$ cat src/rtl/pic_pkg.sv
// Shared constants and types for the synchronous 8259-style interrupt core.
// Register map, CTRL bit positions, ack FSM encoding.
package pic_pkg;

  localparam logic [1:0] ADDR_CTRL  = 2'd0;
  localparam logic [1:0] ADDR_IMR   = 2'd1;
  localparam logic [1:0] ADDR_VBASE = 2'd2;
  localparam logic [1:0] ADDR_EOI   = 2'd3;

  localparam logic [1:0] ADDR_RD_IRR    = 2'd0;
  localparam logic [1:0] ADDR_RD_IMR    = 2'd1;
  localparam logic [1:0] ADDR_RD_ISR    = 2'd2;
  localparam logic [1:0] ADDR_RD_STATUS = 2'd3;

  localparam int CTRL_LEVEL_BIT = 0;
  localparam int CTRL_AEOI_BIT  = 1;
  localparam int CTRL_ROT_BIT   = 2;
  localparam int CTRL_SMM_BIT   = 3;

  typedef enum logic [1:0] {
    ST_IDLE = 2'd0,
    ST_ACK1 = 2'd1,
    ST_ACK2 = 2'd2
  } ack_state_e;

  typedef struct packed {
    logic smm;
    logic rotate;
    logic auto_eoi;
    logic level_mode;
  } ctrl_t;

  // The specific-EOI flag lives in the top bit of the bus.
  function automatic int eoi_specific_bit(input int data_w);
    return data_w - 1;
  endfunction

endpackage

$ cat src/rtl/pic_priority_resolver.sv
// Rotating-priority resolver: finds the highest-priority set bit starting at ptr.
// rank is the distance from ptr (0 = highest priority).
module pic_priority_resolver #(
  parameter int N     = 8,
  parameter int IDX_W = $clog2(N)
) (
  input  logic [N-1:0]     req,
  input  logic [IDX_W-1:0] ptr,
  output logic             valid,
  output logic [IDX_W-1:0] index,
  output logic [IDX_W-1:0] rank
);

  int lvl;

  // Scan lowest priority first so the highest-priority hit is written last.
  always_comb begin
    valid = 1'b0;
    index = '0;
    rank  = '0;
    lvl   = 0;
    for (int k = N - 1; k >= 0; k--) begin
      lvl = int'(ptr) + k;
      if (lvl >= N) lvl = lvl - N;
      if (req[IDX_W'(lvl)]) begin
        valid = 1'b1;
        index = IDX_W'(lvl);
        rank  = IDX_W'(k);
      end
    end
  end

endmodule

$ cat src/rtl/pic_core_sync.sv
// Synchronous interrupt controller core: IRR/ISR/IMR, rotating priority, INTA FSM.
// Optional macro SPECIAL_MASK_EN adds CTRL bit3 special mask mode.
module pic_core_sync
  import pic_pkg::*;
#(
  parameter int NUM_IRQ = 8,
  parameter int DATA_W  = 8
) (
  input  logic               clock,
  input  logic               reset,
  input  logic               chip_select_n,
  input  logic               read_enable_n,
  input  logic               write_enable_n,
  input  logic [1:0]         address,
  input  logic [DATA_W-1:0]  data_in,
  output logic [DATA_W-1:0]  data_out,
  output logic               data_out_en,
  input  logic [NUM_IRQ-1:0] interrupt_request_pin,
  input  logic               interrupt_acknowledge_n,
  output logic               interrupt_to_cpu
);

  localparam int IDX_W    = $clog2(NUM_IRQ);
  localparam int EOI_SPEC = eoi_specific_bit(DATA_W);

  logic                    wr_s_q, wr_s_d, wr_prev_q, wr_prev_d;
  logic [1:0]              addr_s_q, addr_s_d;
  logic [DATA_W-1:0]       din_s_q, din_s_d;
  logic                    inta_s_q, inta_s_d, inta_prev_q, inta_prev_d;
  logic [NUM_IRQ-1:0]      pin_s_q, pin_s_d, pin_prev_q, pin_prev_d;

  logic [NUM_IRQ-1:0]      irr_q, irr_d, isr_q, isr_d, imr_q, imr_d;
  ctrl_t                   ctrl_q, ctrl_d;
  logic [DATA_W-IDX_W-1:0] vbase_q, vbase_d;
  logic [IDX_W-1:0]        ptr_q, ptr_d, winner_q, winner_d;
  logic                    spur_q, spur_d, int_q, int_d;
  ack_state_e              state_q, state_d;

  logic [NUM_IRQ-1:0]      irr_req, isr_nest;
  logic                    irr_vld, isr_vld, cand_vld;
  logic [IDX_W-1:0]        irr_idx, irr_rank, isr_idx, isr_rank;
  logic                    wr_commit, inta_fall, inta_rise;
  logic                    eoi_hit, irr_clr;
  logic [IDX_W-1:0]        eoi_lvl;
  logic [DATA_W-1:0]       rd_sel;

  function automatic logic [IDX_W-1:0] lvl_inc(input logic [IDX_W-1:0] l);
    return (int'(l) == NUM_IRQ - 1) ? '0 : l + 1'b1;
  endfunction

  // Special mask mode hides masked in-service levels from the nesting check.
  assign irr_req  = irr_q & ~imr_q;
  assign isr_nest = isr_q & ~(ctrl_q.smm ? imr_q : '0);

  pic_priority_resolver #(.N(NUM_IRQ), .IDX_W(IDX_W)) u_irr_res (
    .req   (irr_req),
    .ptr   (ptr_q),
    .valid (irr_vld),
    .index (irr_idx),
    .rank  (irr_rank)
  );

  pic_priority_resolver #(.N(NUM_IRQ), .IDX_W(IDX_W)) u_isr_res (
    .req   (isr_nest),
    .ptr   (ptr_q),
    .valid (isr_vld),
    .index (isr_idx),
    .rank  (isr_rank)
  );

  assign cand_vld  = irr_vld && (!isr_vld || (irr_rank < isr_rank));
  assign wr_commit = wr_s_q & ~wr_prev_q;
  assign inta_fall = inta_prev_q & ~inta_s_q;
  assign inta_rise = ~inta_prev_q & inta_s_q;

  always_comb begin
    wr_s_d      = ~chip_select_n & ~write_enable_n;
    wr_prev_d   = wr_s_q;
    addr_s_d    = address;
    din_s_d     = data_in;
    inta_s_d    = interrupt_acknowledge_n;
    inta_prev_d = inta_s_q;
    pin_s_d     = interrupt_request_pin;
    pin_prev_d  = pin_s_q;
  end

  always_ff @(posedge clock) begin
    if (reset) begin
      wr_s_q      <= 1'b0;
      wr_prev_q   <= 1'b0;
      addr_s_q    <= '0;
      din_s_q     <= '0;
      inta_s_q    <= 1'b1;
      inta_prev_q <= 1'b1;
      pin_s_q     <= '0;
      pin_prev_q  <= '0;
      irr_q       <= '0;
      isr_q       <= '0;
      imr_q       <= '1;
      ctrl_q      <= '0;
      vbase_q     <= '0;
      ptr_q       <= '0;
      winner_q    <= '0;
      spur_q      <= 1'b0;
      int_q       <= 1'b0;
      state_q     <= ST_IDLE;
    end else begin
      wr_s_q      <= wr_s_d;
      wr_prev_q   <= wr_prev_d;
      addr_s_q    <= addr_s_d;
      din_s_q     <= din_s_d;
      inta_s_q    <= inta_s_d;
      inta_prev_q <= inta_prev_d;
      pin_s_q     <= pin_s_d;
      pin_prev_q  <= pin_prev_d;
      irr_q       <= irr_d;
      isr_q       <= isr_d;
      imr_q       <= imr_d;
      ctrl_q      <= ctrl_d;
      vbase_q     <= vbase_d;
      ptr_q       <= ptr_d;
      winner_q    <= winner_d;
      spur_q      <= spur_d;
      int_q       <= int_d;
      state_q     <= state_d;
    end
  end

  always_comb begin
    state_d = state_q;
    case (state_q)
      ST_IDLE: if (inta_fall) state_d = ST_ACK1;
      ST_ACK1: if (inta_fall) state_d = ST_ACK2;
      ST_ACK2: if (inta_rise) state_d = ST_IDLE;
      default: state_d = ST_IDLE;
    endcase
  end

  always_comb begin
    irr_d    = irr_q;
    isr_d    = isr_q;
    imr_d    = imr_q;
    ctrl_d   = ctrl_q;
    vbase_d  = vbase_q;
    ptr_d    = ptr_q;
    winner_d = winner_q;
    spur_d   = spur_q;
    eoi_hit  = 1'b0;
    eoi_lvl  = '0;
    irr_clr  = 1'b0;

    if (ctrl_q.level_mode) irr_d = pin_s_q;
    else                   irr_d = irr_q | (pin_s_q & ~pin_prev_q);

    if (wr_commit) begin
      case (addr_s_q)
        ADDR_CTRL: begin
          ctrl_d            = '0;
          ctrl_d.level_mode = din_s_q[CTRL_LEVEL_BIT];
          ctrl_d.auto_eoi   = din_s_q[CTRL_AEOI_BIT];
          ctrl_d.rotate     = din_s_q[CTRL_ROT_BIT];
`ifdef SPECIAL_MASK_EN
          ctrl_d.smm        = din_s_q[CTRL_SMM_BIT];
`else
          ctrl_d.smm        = 1'b0;
`endif
          irr_clr           = 1'b1;
        end
        ADDR_IMR:   imr_d   = din_s_q[NUM_IRQ-1:0];
        ADDR_VBASE: vbase_d = din_s_q[DATA_W-1:IDX_W];
        ADDR_EOI: begin
          // Non-specific EOI targets the top level of the nesting view of ISR.
          if (din_s_q[EOI_SPEC]) begin
            eoi_lvl = din_s_q[IDX_W-1:0];
            eoi_hit = (isr_q != '0) && (int'(eoi_lvl) < NUM_IRQ);
          end else begin
            eoi_lvl = isr_idx;
            eoi_hit = isr_vld;
          end
        end
        default: ;
      endcase
    end

    // An in-flight ack keeps its own ISR bit; rotation still takes effect.
    if (eoi_hit) begin
      if (!((state_q != ST_IDLE) && !spur_q && (eoi_lvl == winner_q)))
        isr_d[eoi_lvl] = 1'b0;
      if (ctrl_q.rotate) ptr_d = lvl_inc(eoi_lvl);
    end

    if ((state_q == ST_IDLE) && inta_fall) begin
      spur_d   = !cand_vld;
      winner_d = cand_vld ? irr_idx : IDX_W'(NUM_IRQ - 1);
      if (cand_vld) begin
        isr_d[irr_idx] = 1'b1;
        irr_d[irr_idx] = 1'b0;
      end
    end

    if ((state_q == ST_ACK2) && inta_rise && ctrl_q.auto_eoi && !spur_q) begin
      isr_d[winner_q] = 1'b0;
      if (ctrl_q.rotate) ptr_d = lvl_inc(winner_q);
    end

    if (irr_clr) irr_d = '0;

    int_d = cand_vld && (state_d == ST_IDLE);
  end

  always_comb begin
    rd_sel = '0;
    case (address)
      ADDR_RD_IRR: rd_sel[NUM_IRQ-1:0] = irr_q;
      ADDR_RD_IMR: rd_sel[NUM_IRQ-1:0] = imr_q;
      ADDR_RD_ISR: rd_sel[NUM_IRQ-1:0] = isr_q;
      default: begin
        rd_sel[0]   = int_q;
        rd_sel[2:1] = state_q;
      end
    endcase

    data_out    = '0;
    data_out_en = 1'b0;
    if (!reset) begin
      if ((state_q == ST_ACK2) && !interrupt_acknowledge_n) begin
        data_out_en = 1'b1;
        data_out    = {vbase_q, winner_q};
      end else if ((state_q == ST_IDLE) && !chip_select_n && !read_enable_n) begin
        data_out_en = 1'b1;
        data_out    = rd_sel;
      end
    end
  end

  assign interrupt_to_cpu = int_q;

endmodule

$ cat config.mk
export PLATFORM = asap7
export DESIGN_NAME = pic_core_sync
export DESIGN_NICKNAME = d
export VERILOG_FILES = /design/src/rtl/pic_pkg.sv /design/src/rtl/pic_priority_resolver.sv /design/src/rtl/pic_core_sync.sv
export SDC_FILE = /design/constraint.sdc
export NUM_CORES = 1
export LEC_CHECK = 0
export ABC_AREA = 1
export BUFFER_PORTS_ARGS = -buffer_cell BUFx2_ASAP7_75t_R
export CORE_UTILIZATION = 40
export CORNER = BC
export DETAILED_ROUTE_END_ITERATION = 8
export PLACE_DENSITY_LB_ADDON = 0.12
export SYNTH_ARGS = -nofsm -noshare
export SYNTH_HDL_FRONTEND = slang
export SYNTH_SLANG_ARGS = --single-unit
$ cat constraint.sdc
# times in ps, capacitances in fF
create_clock -name clock -period 450 [get_ports clock]
set_input_delay 22.5 -clock clock [delete_from_list [all_inputs] [get_ports clock]]
set_output_delay 22.5 -clock clock [all_outputs]
set_load 2 [all_outputs]
$ cat asap7_excerpts/config.mk
# Excerpt of asap7/config.mk
# The design's config.mk overrides what is set with ?=.
export DONT_USE_CELLS          = *x1p*_ASAP7* *xp*_ASAP7*
export DONT_USE_CELLS          += SDF* ICG*
export PLACE_DENSITY ?= 0.60
export MIN_ROUTING_LAYER       ?= M2
export MIN_CLK_ROUTING_LAYER   ?= M4
export MAX_ROUTING_LAYER       ?= M7
$ cat asap7_excerpts/tech.lef
# Excerpt of asap7/lef/asap7_tech_1x_201209.lef
LAYER M1
  TYPE ROUTING ;
  DIRECTION VERTICAL ;
  PITCH 0.036 ;
  WIDTH 0.018 ;
END M1
LAYER M2
  TYPE ROUTING ;
  DIRECTION HORIZONTAL ;
  WIDTH 0.018 ;
  PITCH 0.045 0.036 ;
END M2
LAYER M3
  TYPE ROUTING ;
  DIRECTION VERTICAL ;
  PITCH 0.036 ;
  WIDTH 0.018 ;
END M3
LAYER M4
  TYPE ROUTING ;
  DIRECTION HORIZONTAL ;
  PITCH 0.048 ;
  WIDTH 0.024 ;
END M4
LAYER M5
  TYPE ROUTING ;
  DIRECTION VERTICAL ;
  PITCH 0.048 ;
  WIDTH 0.024 ;
END M5
LAYER M6
  TYPE ROUTING ;
  DIRECTION HORIZONTAL ;
  PITCH 0.064 ;
  WIDTH 0.032 ;
END M6
LAYER M7
  TYPE ROUTING ;
  DIRECTION VERTICAL ;
  PITCH 0.064 ;
  WIDTH 0.032 ;
  TYPE ROUTING ;
  DIRECTION VERTICAL ;
END M7
# Excerpt of asap7/lef/asap7sc7p5t_28_R_1x_220121a.lef
SITE asap7sc7p5t
  CLASS CORE ;
  SIZE 0.054 BY 0.270 ;
END asap7sc7p5t
$ cat asap7_excerpts/setRC.tcl
# Excerpt of asap7/setRC.tcl
# Resistance in kohm and capacitance in fF, per um of wire. Final timing uses extracted values instead.
set_layer_rc -layer M2 -resistance 4.62311E-02 -capacitance 1.84542E-01
set_layer_rc -layer M3 -resistance 3.63251E-02 -capacitance 1.53955E-01
set_layer_rc -layer M4 -resistance 2.03083E-02 -capacitance 1.89434E-01
set_layer_rc -layer M5 -resistance 1.93005E-02 -capacitance 1.71593E-01
set_layer_rc -layer M6 -resistance 1.18619E-02 -capacitance 1.76146E-01
set_layer_rc -layer M7 -resistance 1.25311E-02 -capacitance 1.47030E-01
set_wire_rc -signal -resistance 3.23151E-02 -capacitance 1.73323E-01
set_wire_rc -clock -resistance 5.13971E-02 -capacitance 1.44549E-01
$ cat asap7_excerpts/cells.lib
/* An excerpt, not the whole library; the values are those that the flow read. It holds, for a
   selection of cell families, the type with the most total area after synthesis of run 1. It also
   covers part of the worst setup path after synthesis of run 1. Some of that path's arcs have their
   delay table, in full. Where several tables fit an arc's edges, the slowest sets its delay; tables
   that set no delay on this path are left out. Further tables are examples, with their first few
   index points only. Units and nominal conditions, the same in each file, are given once. Other
   cells, attributes and tables are omitted. */
/* asap7/lib/NLDM/asap7sc7p5t_AO_RVT_FF_nldm_211120.lib.gz */
library (asap7sc7p5t_AO_RVT_FF_nldm_211120) {
  delay_model : table_lookup;
  capacitive_load_unit (1,ff);
  leakage_power_unit : "1pW";
  time_unit : "1ps";
  voltage_unit : "1V";
  nom_temperature : 0;
  nom_voltage : 0.77;
  operating_conditions (PVT_0P77V_0C) {
    process : 1;
    temperature : 0;
    voltage : 0.77;
  }
  lu_table_template (delay_template_7x7_x1) {
    variable_1 : input_net_transition;
    variable_2 : total_output_net_capacitance;
  }
  cell (AOI21x1_ASAP7_75t_R) {
    area : 0.11664;
    leakage_power () {
      value : 80.7926;
    }
    pin (Y) {
      direction : output;
      function : "(!A1 * !B) + (!A2 * !B)";
      timing () {
        related_pin : "B";
        timing_sense : negative_unate;
        timing_type : combinational;
        when : "(A1 * !A2)";
        cell_rise (delay_template_7x7_x1) {
          index_1 ("5, 10, 20, 40, 80, 160, 320");
          index_2 ("0.36, 0.72, 1.44, 2.88, 5.76, 11.52, 23.04");
          values ( \
            "6.58224, 7.57425, 9.47029, 13.229, 20.5693, 35.1955, 64.3612", \
            "8.05003, 9.04459, 10.9626, 14.6989, 22.0752, 36.696, 65.8836", \
            "10.1169, 11.4443, 13.8547, 17.8818, 25.2913, 39.8242, 68.9943", \
            "12.9424, 14.6526, 17.8209, 23.0963, 31.6689, 46.3363, 75.462", \
            "16.785, 19.029, 23.0274, 29.9133, 41.2563, 59.0409, 88.1461", \
            "22.3696, 25.2988, 30.3598, 39.3327, 54.1722, 77.5126, 113.554", \
            "30.5717, 34.2711, 40.972, 52.4448, 71.599, 102.22, 149.492" \
          );
        }
      }
    }
    pin (A1) {
      direction : input;
      capacitance : 1.23979;
    }
    pin (A2) {
      direction : input;
      capacitance : 1.08977;
    }
    pin (B) {
      direction : input;
      capacitance : 1.24162;
    }
  }
}
/* asap7/lib/NLDM/asap7sc7p5t_OA_RVT_FF_nldm_211120.lib.gz */
library (asap7sc7p5t_OA_RVT_FF_nldm_211120) {
  cell (OAI21x1_ASAP7_75t_R) {
    area : 0.11664;
    leakage_power () {
      value : 91.5746;
    }
    pin (Y) {
      direction : output;
      function : "(!A1 * !A2) + (!B)";
    }
    pin (A1) {
      direction : input;
      capacitance : 1.23921;
    }
    pin (A2) {
      direction : input;
      capacitance : 1.07892;
    }
    pin (B) {
      direction : input;
      capacitance : 1.37889;
    }
  }
}
/* asap7/lib/NLDM/asap7sc7p5t_SIMPLE_RVT_FF_nldm_211120.lib.gz */
library (asap7sc7p5t_SIMPLE_RVT_FF_nldm_250407) {
  lu_table_template (delay_template_7x7) {
    variable_1 : input_net_transition;
    variable_2 : total_output_net_capacitance;
  }
  cell (NAND2x1_ASAP7_75t_R) {
    area : 0.08748;
    pin (Y) {
      direction : output;
      function : "(!A) + (!B)";
      timing () {
        related_pin : "B";
        timing_sense : negative_unate;
        timing_type : combinational;
        cell_rise (delay_template_7x7) {
          index_1 ("5, 10, 20, 40, 80, 160, 320");
          index_2 ("0.72, 1.44, 2.88, 5.76, 11.52, 23.04, 46.08");
          values ( \
            "6.22961, 8.31209, 12.2772, 19.9626, 35.14, 65.3641, 125.764", \
            "7.80387, 9.91639, 13.8902, 21.6295, 36.8554, 67.1283, 127.512", \
            "10.0462, 12.84, 17.2648, 25.0184, 40.2995, 70.6058, 131.058", \
            "13.3297, 16.99, 22.7989, 31.8865, 47.2529, 77.6117, 138.115", \
            "18.2496, 23.0692, 30.6842, 42.7136, 61.0688, 91.7357, 152.261", \
            "25.8527, 32.0535, 42.1948, 58.0262, 82.2779, 119.461, 180.477", \
            "38.1517, 46.3585, 59.5284, 80.5217, 112.785, 161.697, 236.168" \
          );
        }
      }
    }
    pin (A) {
      direction : input;
      capacitance : 1.07898;
    }
    pin (B) {
      direction : input;
      capacitance : 1.08055;
    }
  }
  cell (NOR2x1_ASAP7_75t_R) {
    area : 0.08748;
    cell_leakage_power : 45.8729;
    leakage_power () {
      value : 45.8729;
    }
    pin (Y) {
      direction : output;
      function : "(!A * !B)";
    }
    pin (A) {
      direction : input;
      capacitance : 1.08944;
    }
    pin (B) {
      direction : input;
      capacitance : 1.10419;
    }
  }
}
/* asap7/lib/NLDM/asap7sc7p5t_SEQ_RVT_FF_nldm_220123.lib */
library (asap7sc7p5t_SEQ_RVT_FF_nldm_220123) {
  lu_table_template (delay_template_7x7) {
    variable_1 : input_net_transition;
    variable_2 : total_output_net_capacitance;
  }
  power_lut_template (passive_power_template_7x1) {
    variable_1 : input_transition_time;
  }
  cell (DFFHQNx1_ASAP7_75t_R) {
    area : 0.2916;
    leakage_power () {
      value : 150.698;
    }
    pin (QN) {
      direction : output;
      function : "IQN";
      timing () {
        related_pin : "CLK";
        timing_sense : non_unate;
        timing_type : rising_edge;
        cell_rise (delay_template_7x7) {
          index_1 ("5, 10, 20, 40, 80, 160, 320");
          index_2 ("0.72, 1.44, 2.88, 5.76, 11.52, 23.04, 46.08");
          values ( \
            "33.7549, 37.0862, 42.5329, 51.6495, 67.6078, 98.0141, 158.312", \
            "35.3278, 38.6193, 44.0722, 53.2093, 69.1807, 99.5755, 159.863", \
            "37.8917, 41.225, 46.6707, 55.7888, 71.7458, 102.15, 162.447", \
            "41.5975, 44.9369, 50.3807, 59.4977, 75.4545, 105.863, 166.15", \
            "46.4214, 49.7606, 55.2055, 64.3239, 80.2705, 110.691, 170.977", \
            "52.6827, 56.0193, 61.4665, 70.5944, 86.5556, 116.977, 177.287", \
            "60.1412, 63.481, 68.9239, 78.0464, 94.0076, 124.42, 184.711" \
          );
        }
      }
    }
    pin (CLK) {
      direction : input;
      capacitance : 0.52201;
      internal_power () {
        when : "(!D * !QN)";
        fall_power (passive_power_template_7x1) {
          index_1 ("5, 10, 20");
          values ( \
            "0.729938, 0.724046, 0.718802" \
          );
        }
      }
    }
    pin (D) {
      direction : input;
      capacitance : 0.62135;
    }
    ff (IQN,IQNN) {
      clocked_on : "CLK";
      next_state : "!D";
    }
  }
}
# Cells and area after synthesis of run 1, for the excerpt's cell types
[synth_cells_by_type]
columns = ["cell", "n", "total_area_um2"]
rows = [
  ["DFFHQNx1", 72, 20.995],
  ["NOR2x1", 86, 7.523],
  ["OAI21x1", 60, 6.998],
  ["AOI21x1", 53, 6.182],
  ["NAND2x1", 69, 6.036],
  ["types not in the excerpt (30)", 360, 31.682],
  ["all cells", 700, 79.417],
]

# Cell delays on the worst setup path before layout of run 1
# Ideal clock, no wire load.
[synth_path_start]
path_type = "reg-to-reg"
launch_clk_at_ps = 0.0
[synth_arcs]
columns = ["cell", "arc", "edge_in_out", "input_slew_ps", "fanout", "load_fF", "cell_delay_ps", "t_out_ps"]
rows = [
  ["DFFHQNx1", "CLK -> QN", "rise -> rise", 0.0, 2, 2.41, 39.2, 39.2],
  ["BUFx6f", "A -> Y", "rise -> rise", 23.2, 10, 11.07, 20.3, 59.5],
  ["INVx2", "A -> Y", "rise -> fall", 14.8, 5, 5.44, 12.2, 71.7],
  ["BUFx4f", "A -> Y", "fall -> fall", 16.2, 10, 10.60, 21.7, 93.4],
  ["AOI21x1", "B -> Y", "fall -> rise", 16.6, 2, 1.92, 14.2, 107.6],
  ["INVx1", "A -> Y", "rise -> fall", 18.5, 2, 1.85, 11.0, 118.6],
  ["AO21x1", "A1 -> Y", "fall -> fall", 13.5, 2, 1.63, 19.5, 138.0],
  ["NAND2x1", "B -> Y", "fall -> rise", 11.5, 5, 4.14, 17.8, 155.8],
  ["NOR2x1", "B -> Y", "rise -> fall", 30.4, 2, 1.76, 14.1, 169.9],
  ["INVx1", "A -> Y", "fall -> rise", 18.1, 1, 1.24, 10.3, 180.2],
  ["AOI21x1", "B -> Y", "rise -> fall", 12.4, 2, 2.13, 10.0, 190.2],
  ["NAND2x1", "A -> Y", "fall -> rise", 16.8, 1, 1.38, 13.5, 203.7],
  ["OAI21x1", "B -> Y", "rise -> fall", 15.4, 1, 1.09, 9.8, 213.5],
  ["AOI21x1", "A2 -> Y", "fall -> rise", 11.8, 2, 2.54, 13.9, 227.4],
  ["NOR3x1", "A -> Y", "rise -> fall", 21.0, 2, 2.75, 16.5, 243.8],
  ["BUFx6f", "A -> Y", "fall -> fall", 23.6, 10, 12.54, 22.1, 265.9],
  ["NAND3x1", "A -> Y", "fall -> rise", 14.4, 2, 1.79, 13.2, 279.1],
  ["AND2x2", "A -> Y", "rise -> rise", 23.2, 1, 0.62, 16.4, 295.4],
]
[synth_path_end]
arrival_time_ps = 295.4
required_time_ps = 435.0
setup_slack_ps = 139.5

==> results of run 1 <==
-- worst paths after layout --
kind | depth (start not counted) | end | slack [ps] | startpoint
worst max-delay path | 15 | irr_q[4] | 60 | ptr_q[0]
worst min-delay path | 4 | addr_s_q[1] | 5 | address[1]
worst max register to register | 15 | irr_q[4] | 60 | ptr_q[0]
worst min register to register | 1 | pin_prev_q[3] | 36 | pin_prev_d[3]
-- metrics by stage --
step           instances  utilization (%)  hold slack (ps)  area [um2]  worst slack (ps)
2_1_floorplan        700                -             24.7        79.4               140
3_3_place_gp         814             42.8             36.2        82.8              69.4
3_5_place_dp         814             42.8             36.3        82.8              63.6
4_1_cts              869             45.6             4.11        88.1              66.9
5_1_grt              869             45.6             4.21        88.1              44.6
6_report             869             45.6             5.48        88.1              60.0
-- flip-flops by register name (all words and copies together), names as in the netlist --
signal and cells:
wr_prev_q 1, din_s_q 8, ctrl_q 3, inta_prev_q 1
addr_s_q 2, interrupt_to_cpu 1, spur_q 1, winner_q 3
wr_prev_d 1, imr_q 8, pin_prev_d 8, inta_prev_d 1
isr_q 8, vbase_q 5, pin_prev_q 8, ptr_q 3
state_q 2, irr_q 8
-- per-layer routing --
layer  GRT usage, %  up-vias  wire (um)
M7                0        -          0
M6                0        0          0
M5             1.45        0         25
M4             1.90       21        113
M3             17.9      234        914
M2             20.8     3244        784
M1                -     2412          -
-- cells by family after synthesis --
kind of cell	count (synthesis)	synth area share, %
buffers and inverters	126	8.87
and+or+nand+nor	263	31.0
xor gates and xnor gates	8	1.62
DFF	72	26.4
AOI/OAI and AO/OA	231	32.1
-- synth_stat cells, types with 3 or more instances --
library cell | number | area share (%)
BUFx6f | 7 | 1.3
AOI21x1 | 53 | 7.8
INVx1 | 92 | 5.1
OR2x2 | 3 | 0.33
BUFx2 | 15 | 1.4
AND2x2 | 58 | 6.4
OAI22x1 | 8 | 1.5
OA21x2 | 23 | 3.0
INVx3 | 4 | 0.37
OA211x2 | 8 | 1.2
XOR2x2 | 6 | 1.2
AO22x1 | 11 | 1.8
NAND2x1 | 69 | 7.6
OAI21x1 | 60 | 8.8
DFFHQNx1 | 72 | 26
AND3x1 | 22 | 2.4
NOR2x1 | 86 | 9.5
NAND3x1 | 15 | 3.0
INVx2 | 5 | 0.37
AO21x1 | 60 | 6.6
NAND2x2 | 4 | 0.73
-- final cells by class --
type / instances / area, um2 / share of cell area, %
inverter: 101 / 4.61 / 5.23
multi-input combinational: 502 / 51.4 / 58.3
timing repair buffer: 76 / 5.66 / 6.42
clock buffer: 13 / 1.94 / 2.20
clock inverter: 3 / 0.525 / 0.596
tap: 102 / 2.97 / 3.38
sequential: 72 / 21.0 / 23.8
-- timing repair --
action	4_1_cts	5_1_grt
hold buffers	39	0
resized for setup	0	0
hold endpoints to repair	20	0
-- worst max-delay path, delay by kind of cell, from the launching register on --
kind                   cells  cell delay (ps)
AO/OA/AOI/OAI              6               82
buffers and inverters      2               52
flip-flops                 1               58
AND/OR/NAND/NOR            7              177
-- power by group --
| group | total [mW] | switching [mW] | internal (mW) |
|---|---|---|---|
| registers | 0.260 | 0.0104 | 0.249 |
| logic | 0.0688 | 0.0350 | 0.0337 |
| clock network | 0.215 | 0.0969 | 0.118 |
| total | 0.543 | 0.142 | 0.401 |
==> out/qor.yml, run 1 <==
n_fill_cell: 1014
grt_pass1_vias: 5487
cts.clk_slew.worst_paths_ps: 19
timing.setup.tns_ps: 0
dp_hpwl_um: 1480
critPathMostFrequentCell: "AOI21x1"
grt.total_usage_pct: 8.73
die_area_um2: 259
synth_cells: 700
synth_area_um2: 79.4
worst_setup_path_start_kind: "flip-flop"
p_leak_nw: 59.7
crit_chain: "BUFx6f -> INVx3 -> NOR2x1 -> OAI21x1 -> AOI21x1 -> NOR2x1 -> NAND2x1 -> AO21x1 -> AOI21x1 -> NAND2x1 -> OAI21x1 -> AOI21x1 -> NOR3x1 -> NAND3x1 -> AND2x2"
routed_wirelength_um: 1840
status: "complete, no violations"
grt_pass1_wl_um: 2870
clk_path_buf_depth: 2
synth_seq_cells: 72
ys_seq_area_share_pct: 26.4
synth_nets: 724
critPathArrivalTime_ps: 431
ys_async_sr_fraction_pct: 0
clk_latency_ps: 49
numCtsBuffers: 9
fin_crit_sh_pct: 86.7
end_kind: "flip-flop"
yosys_most_used_dff: "DFFHQNx1"
overflow: 0
start_util_pct: 41.1
syn_area_per_cell_um2: 0.113
num_rows: 51
gp_congestion: 0.616
nNetsFinal: 786
cts_tree: "done"
antenna_left: 0
dieHeight_um: 16.1
worst_pin_slew_ps: 208
rsz0062_at_grt: "no"
fp.dieW_um: 16.1
cts_sinks: 72
via_per_inst: 6.80
crit_path_top_delay_cell: "DFFHQNx1"
core_um2: 193
grt_max_degree: 42
drc: 0
fmax_ghz: 2.56
max_cap_viol_count: 0
top_level_ports: 34
area_growth_pct: 10.9
layout_common_cells: "92 x INVx1, 86 x NOR2x1, 72 x DFFHQNx1, 72 x BUFx2, 69 x NAND2x1"
yosys_warnings: 1
clock_skew_ps: 3.60
drt_iter0_markers: 100
hold_viol_final: 0
cts_setup_buffers: 0
antenna-diode-count: 0
critPathKind: "flip-flop to flip-flop"
p_total_mw: 0.543
synth_cell_types: 35
slowest_delay_ps: 58
wl_per_cell_um: 2.12
setup_violations: 0
vdd_ir_drop_max_uv: 2560
final_max_slew_viol_count: 0
firstDrtPassIters: 3
power_per_cell_area_mw_per_mm2: 6170
final_common_cell: "INVx1"
min_period_ps: 390
cts_root_buf: "BUFx4"
max_slew_margin_pct: 35.0
drive_gt1_share_pct: 27.4
cts_htree_levels: 3
hold_class: "primary input to flip-flop"
required_ps: 491
vias: 5911
io_buffers: 33
critPathMaxFanout: 20
No activity file was read; power rests on OpenSTA's default activity.
==> run 2, diff against run 1 <==
CTS_BUF_LIST = BUFx4_ASAP7_75t_R BUFx8_ASAP7_75t_R   (was default)
==> run 2 against run 1 <==
Core utilization decreased by 0.33 points. Non-clock buffer count unchanged. Clock skew increased by 0.21 ps. Sequential share of layout area up 0.17 points. Final area decreased by 0.73%. Largest power group unchanged. Register-to-register slack got worse by 2 ps. Final cell count unchanged. Critical path depth did not move. Setup slack got worse by 1.6 ps. Total power down 9.6%.
==> out/qor.yml, run 2 (synthesized netlist as in run 1, its figures left out) <==
required_ps: 490  # about the same
clkPwrFrac_pct: 33.1  # -6.4 points
drc: 0  # unchanged
cts_root_buf: "BUFx4"
setup_violations: 0  # unchanged
status: "complete, no violations"
grt.total_usage_pct: 8.75  # +0.016 points
nNetsFinal: 786  # unchanged
start_util_pct: 41.1  # unchanged
area_growth_pct: 10.1
gp_congestion: 0.616  # unchanged
power_switching_mw: 0.142  # -0.37%
grt_pass1_vias: 5479  # -0.15%
hold_class: "primary input to flip-flop"
r2r_slack_ps: 58  # -2 ps
dpl-instance-area_um2: 82.8  # unchanged
final_cell_count_no_fill: 869  # unchanged
num_rows: 51  # unchanged
dp_hpwl_um: 1480  # unchanged
clk_latency_ps: 49  # about the same
vdd_ir_drop_max_uv: 2300  # -10%
drt_iter0_markers: 76  # -24%
grt_pass1_wl_um: 2880  # +0.14%
routed_wirelength_um: 1840  # unchanged
holdPathStages: 4  # unchanged
timing.setup.tns_ps: 0  # unchanged
top_level_ports: 34  # unchanged
max_cap_viol_count: 0  # unchanged
switching_share_pct: 28.8  # +2.7 points
dp_cells: 814  # unchanged
numCtsBuffers: 9  # unchanged
die_area_um2: 259  # unchanged
drive_gt1_share_pct: 27.4  # unchanged
critPathArrivalTime_ps: 431  # about the same
via_per_inst: 6.80  # about the same
cts_sinks: 72  # unchanged
final_max_slew_viol_count: 0  # unchanged
critPathMaxFanout: 20  # unchanged
firstDrtPassIters: 3  # unchanged
rsz0062_at_grt: "no"
clock_skew_ps: 3.80  # +0.208 ps
cts_tree: "done"
seqPwrFrac_pct: 52.9  # +5.1 points
io_buffers: 33  # unchanged
overflow: 0  # unchanged
core_um2: 193  # unchanged
end_kind: "flip-flop"
worst_setup_path_start_kind: "flip-flop"
antenna-diode-count: 0  # unchanged
dieHeight_um: 16.1  # unchanged
intPower_mw: 0.350  # -13%
final_common_cell: "INVx1"
holdPathEnd: "addr_s_q[1]"
min-delay-start: "address[1]"
rr_endpoint: "irr_q[5]"
worst_pin_slew_ps: 210  # +1.58 ps
p_total_mw: 0.491  # -9.6%
vias: 5910  # -0.017%
fin_crit_sh_pct: 87.0  # +0.35 points
fp.dieW_um: 16.1  # unchanged
postLayoutCoreUtil_pct: 45.2  # -0.33 points
ff2ff_path_depth: 15  # unchanged
clk_path_buf_depth: 2  # unchanged
min_period_ps: 392  # +1.56 ps
cts_setup_buffers: 0  # unchanged
reg2reg_from: "ptr_q[0]"
wl_per_cell_um: 2.12  # unchanged
critPathKind: "flip-flop to flip-flop"
pwr-share-comb_pct: 14.0  # +1.3 points
layout_common_cells: "92 x INVx1, 86 x NOR2x1, 72 x DFFHQNx1, 72 x BUFx2, 69 x NAND2x1"
max_slew_margin_pct: 34.5  # -0.49 points
antenna_left: 0  # unchanged
hold_viol_final: 0  # unchanged
fin_area_um2: 87.4  # -0.73%
p_leak_nw: 58.9  # -1.2%
power_per_cell_area_mw_per_mm2: 5620  # -8.9%
fmax_ghz: 2.55  # -0.40%
cts_htree_levels: 3  # unchanged
cts.clk_slew.worst_paths_ps: 18  # about the same
grt_max_degree: 42  # unchanged
-- run 2: final cells by class --
class / count / area [um2]
multi-input combinational: 502 / 51.4
clock inverter: 6 / 0.729
fill: 1014 / 106
timing repair buffer: 76 / 5.66
sequential: 72 / 21.0
clock buffer: 10 / 1.09
inverter: 101 / 4.61
tap: 102 / 2.97
-- run 2: worst max path at each step --
| stage | cells after the start | startpoint | endpoint | slack (ps) |
|---|---|---|---|---|
| after detailed placement | 15 | ptr_q[0] | irr_q[4] | 64 |
| after global placement | 15 | ptr_q[0] | irr_q[4] | 69 |
| after global routing | 15 | ptr_q[0] | irr_q[4] | 45 |
| final | 15 | ptr_q[0] | irr_q[5] | 58 |
| after CTS | 15 | ptr_q[0] | irr_q[4] | 67 |
| after floorplan | 17 | ptr_q[1] | irr_q[0] | 140 |
-- run 2: power groups by stage --
stage	sequential [mW]	combinational, mW	clock [mW]
after floorplan	0.266	0.0512	0
after global placement	0.269	0.0608	0
after detailed placement	0.269	0.0609	0
after CTS	0.260	0.0684	0.164
after global routing	0.260	0.0720	0.171
final	0.260	0.0689	0.162
-- run 2: per-stage QoR --
stage | setup WS, ps | hold slack, ps
floorplan | 140 | 24.7
global placement | 69.4 | 36.2
detailed placement | 63.6 | 36.3
CTS | 67.1 | 4.18
finish | 58.5 | 6.18
global route | 44.6 | 4.43
-- run 2: repair_timing --
item | 4_1_cts | 5_1_grt
resized for setup | 0 | 0
hold buffers | 39 | 0
endpoints found under the hold margin | 20 | 0
-- run 2: metal layers --
layer | wire [um] | global-route usage [%] | vias to the layer above
M1 | - | - | 2412
M2 | 782 | 20.8 | 3243
M6 | 0 | 0 | 0
M7 | 0 | 0 | -
M4 | 116 | 1.99 | 22
M5 | 26 | 1.36 | 0
M3 | 912 | 18.0 | 233
-- run 2: worst max-delay path, stage by stage, from the launching register on --
cell      delay (ps)
DFFHQNx1          58
BUFx6f            27
INVx3             25
NOR2x1            24
OAI21x1           13
AOI21x1           16
NOR2x1            23
NAND2x1           23
AO21x1            17
AOI21x1           12
NAND2x1           15
OAI21x1           10
AOI21x1           14
NOR3x1            45
NAND3x1           29
AND2x2            18
==> run 3, diff against run 2 <==
CORE_UTILIZATION = 48   (was 40)
REMOVE_ABC_BUFFERS = 1   (was default)
SETUP_SLACK_MARGIN = 30.0   (was default)
==> run 3 against run 2 <==
Via count shrank 0.66%. Largest power group unchanged. First-iteration DRC count grew 34%. Final cell count shrank 0.92%. Highest routed layer unchanged. Worst hold slack lost 3.2 ps. Routed wire length shrank 6.4%. Non-clock buffer count is the same. Die area shrank 15%. Core utilization grew 8.5 points. Sequential cell count is the same. Sequential share of layout area is essentially flat.
==> out/qor.yml, run 3 (synthesized netlist as in run 1, its figures left out) <==
status: "complete, no violations"
layout_common_cells: "92 x INVx1, 86 x NOR2x1, 72 x DFFHQNx1, 72 x BUFx2, 69 x NAND2x1"
grt.total_usage_pct: 9.61  # +0.87 points
clk_path_buf_depth: 2  # unchanged
drt_iter0_markers: 102  # +34%
cts_htree_levels: 3  # unchanged
top_level_ports: 34  # unchanged
grt_pass1_wl_um: 2730  # -5.0%
worst_setup_path_start_kind: "flip-flop"
setup_slack_ps: 61.1  # +2.60 ps
ff2ff_path_depth: 15  # unchanged
gp_congestion: 0.600  # -2.6%
antenna-diode-count: 0  # unchanged
dp_hpwl_um: 1400  # -5.3%
switching_share_pct: 28.6  # -0.23 points
via_per_inst: 6.82  # +0.26%
drc: 0  # unchanged
seqPwrFrac_pct: 52.3  # -0.6 points
setup_violations: 0  # unchanged
final_max_slew_viol_count: 0  # unchanged
hold_class: "primary input to flip-flop"
grt_pass1_vias: 5463  # -0.29%
final_common_cell: "INVx1"
drive_gt1_share_pct: 27.4  # unchanged
start_util_pct: 48.9  # +7.8 points
holdPathEnd: "addr_s_q[1]"
min_period_ps: 389  # -2.60 ps
timing.setup.tns_ps: 0  # unchanged
dieHeight_um: 14.9  # -7.6%
holdPathStages: 4  # unchanged
grt_max_degree: 34  # -19%
clock_skew_ps: 3.50  # -0.309 ps
max_cap_viol_count: 0  # unchanged
wl_per_cell_um: 2.00  # -5.6%
critPathMaxFanout: 11  # -45%
io_buffers: 33  # unchanged
p_leak_nw: 59.1  # +0.28%
overflow: 0  # unchanged
critPathKind: "flip-flop to flip-flop"
fmax_ghz: 2.57  # +0.67%
cts.clk_slew.worst_paths_ps: 19  # about the same
numCtsBuffers: 9  # unchanged
cts_resized: 0  # unchanged
required_ps: 490  # about the same
clkPwrFrac_pct: 33.9  # +0.8 points
routed_wirelength_um: 1720  # -6.4%
cts_tree: "done"
antenna_left: 0  # unchanged
firstDrtPassIters: 4  # +1
max_slew_margin_pct: 49.7  # +15 points
min-delay-start: "address[1]"
area_growth_pct: 9.88
vdd_ir_drop_max_uv: 1790  # -22%
nNetsFinal: 786  # unchanged
postLayoutCoreUtil_pct: 53.7  # +8.5 points
vias: 5871  # -0.66%
cts_root_buf: "BUFx4"
reg2reg_from: "ptr_q[0]"
cts_setup_buffers: 0  # unchanged
fin_crit_sh_pct: 86.4  # -0.58 points
pre_cts_slack_ps: 63.0  # -0.553 ps
pwr-share-comb_pct: 13.8  # -0.2 points
fp.dieW_um: 14.9  # -7.6%
critPathArrivalTime_ps: 428  # -3 ps
core_um2: 162  # -16%
end_kind: "flip-flop"
worst_pin_slew_ps: 161  # -48.6 ps
die_area_um2: 221  # -15%
power_per_cell_area_mw_per_mm2: 5680  # +1.1%
intPower_mw: 0.354  # +1.2%
rr_endpoint: "irr_q[1]"
cts_sinks: 72  # unchanged
rsz0062_at_grt: "no"
clk_latency_ps: 48  # about the same
num_rows: 47  # -7.8%
hold_viol_final: 0  # unchanged
r2r_slack_ps: 61  # +3 ps
power_switching_mw: 0.142  # about the same
-- run 3: cell types whose count changed in the layout (fill, tap and decap cells not counted) --
cell          before  now
INVx2              7    5
INVx4              1    3
BUFx4              9   10
CKINVDCx5p33       0    1
CKINVDCx6p67       1    0
INVx3              5    4
-- run 3: worst max-delay path by stage --
stage                   from        to  slack, ps
global route        ptr_q[0]  irr_q[3]         49
floorplan           ptr_q[0]  irr_q[0]         43
global placement    ptr_q[0]  irr_q[1]         69
detailed placement  ptr_q[0]  irr_q[1]         63
CTS                 ptr_q[0]  irr_q[2]         66
finish              ptr_q[0]  irr_q[1]         61
-- run 3: final cells by class --
cell class / count / area, um2
fill: 903 / 75.1
multi-input combinational: 502 / 51.4
sequential: 72 / 21.0
timing repair buffer: 76 / 5.66
inverter: 101 / 4.61
tap: 94 / 2.74
clock buffer: 11 / 1.20
clock inverter: 5 / 0.685
-- run 3: layer usage --
layer,global-route usage [%],routed length (um)
M2,21.9,686
M7,0,0
M4,1.87,114
M3,20.7,893
M5,1.80,25
M6,0,0
-- run 3: through the flow --
step | area, um2 | hold WS [ps] | power [mW] | instances
after floorplan | 77.0 | 17.2 | 0.314 | 675
after global placement | 82.5 | 36.2 | 0.329 | 806
after detailed placement | 82.5 | 36.3 | 0.329 | 806
after CTS | 87.3 | 2.47 | 0.496 | 861
after global routing | 87.3 | 2.21 | 0.507 | 861
final | 87.3 | 2.99 | 0.496 | 861
-- run 3: power by group through the flow --
| stage | logic, mW | clock network, mW | registers [mW] |
|---|---|---|---|
| detailed placement | 0.0609 | 0 | 0.268 |
| global placement | 0.0607 | 0 | 0.268 |
| CTS | 0.0684 | 0.168 | 0.260 |
| global route | 0.0718 | 0.175 | 0.260 |
| finish | 0.0685 | 0.168 | 0.259 |
| floorplan | 0.0477 | 0 | 0.267 |
-- run 3: worst max-delay path: stages, from the launching register on --
cell	delay, ps
DFFHQNx1	66
BUFx3	33
NAND2x1	14
XOR2x2	31
INVx3	15
AND3x1	24
NOR2x1	17
AND2x4	21
OAI21x1	7
NAND2x1	11
NAND2x1	12
OAI21x1	10
AOI21x1	16
NOR3x1	47
NAND3x1	30
AND2x2	18
-- run 3: repair_timing --
item	CTS	global route
endpoints found under the setup margin	0	0
hold buffers	39	0
endpoints found under the hold margin	20	0
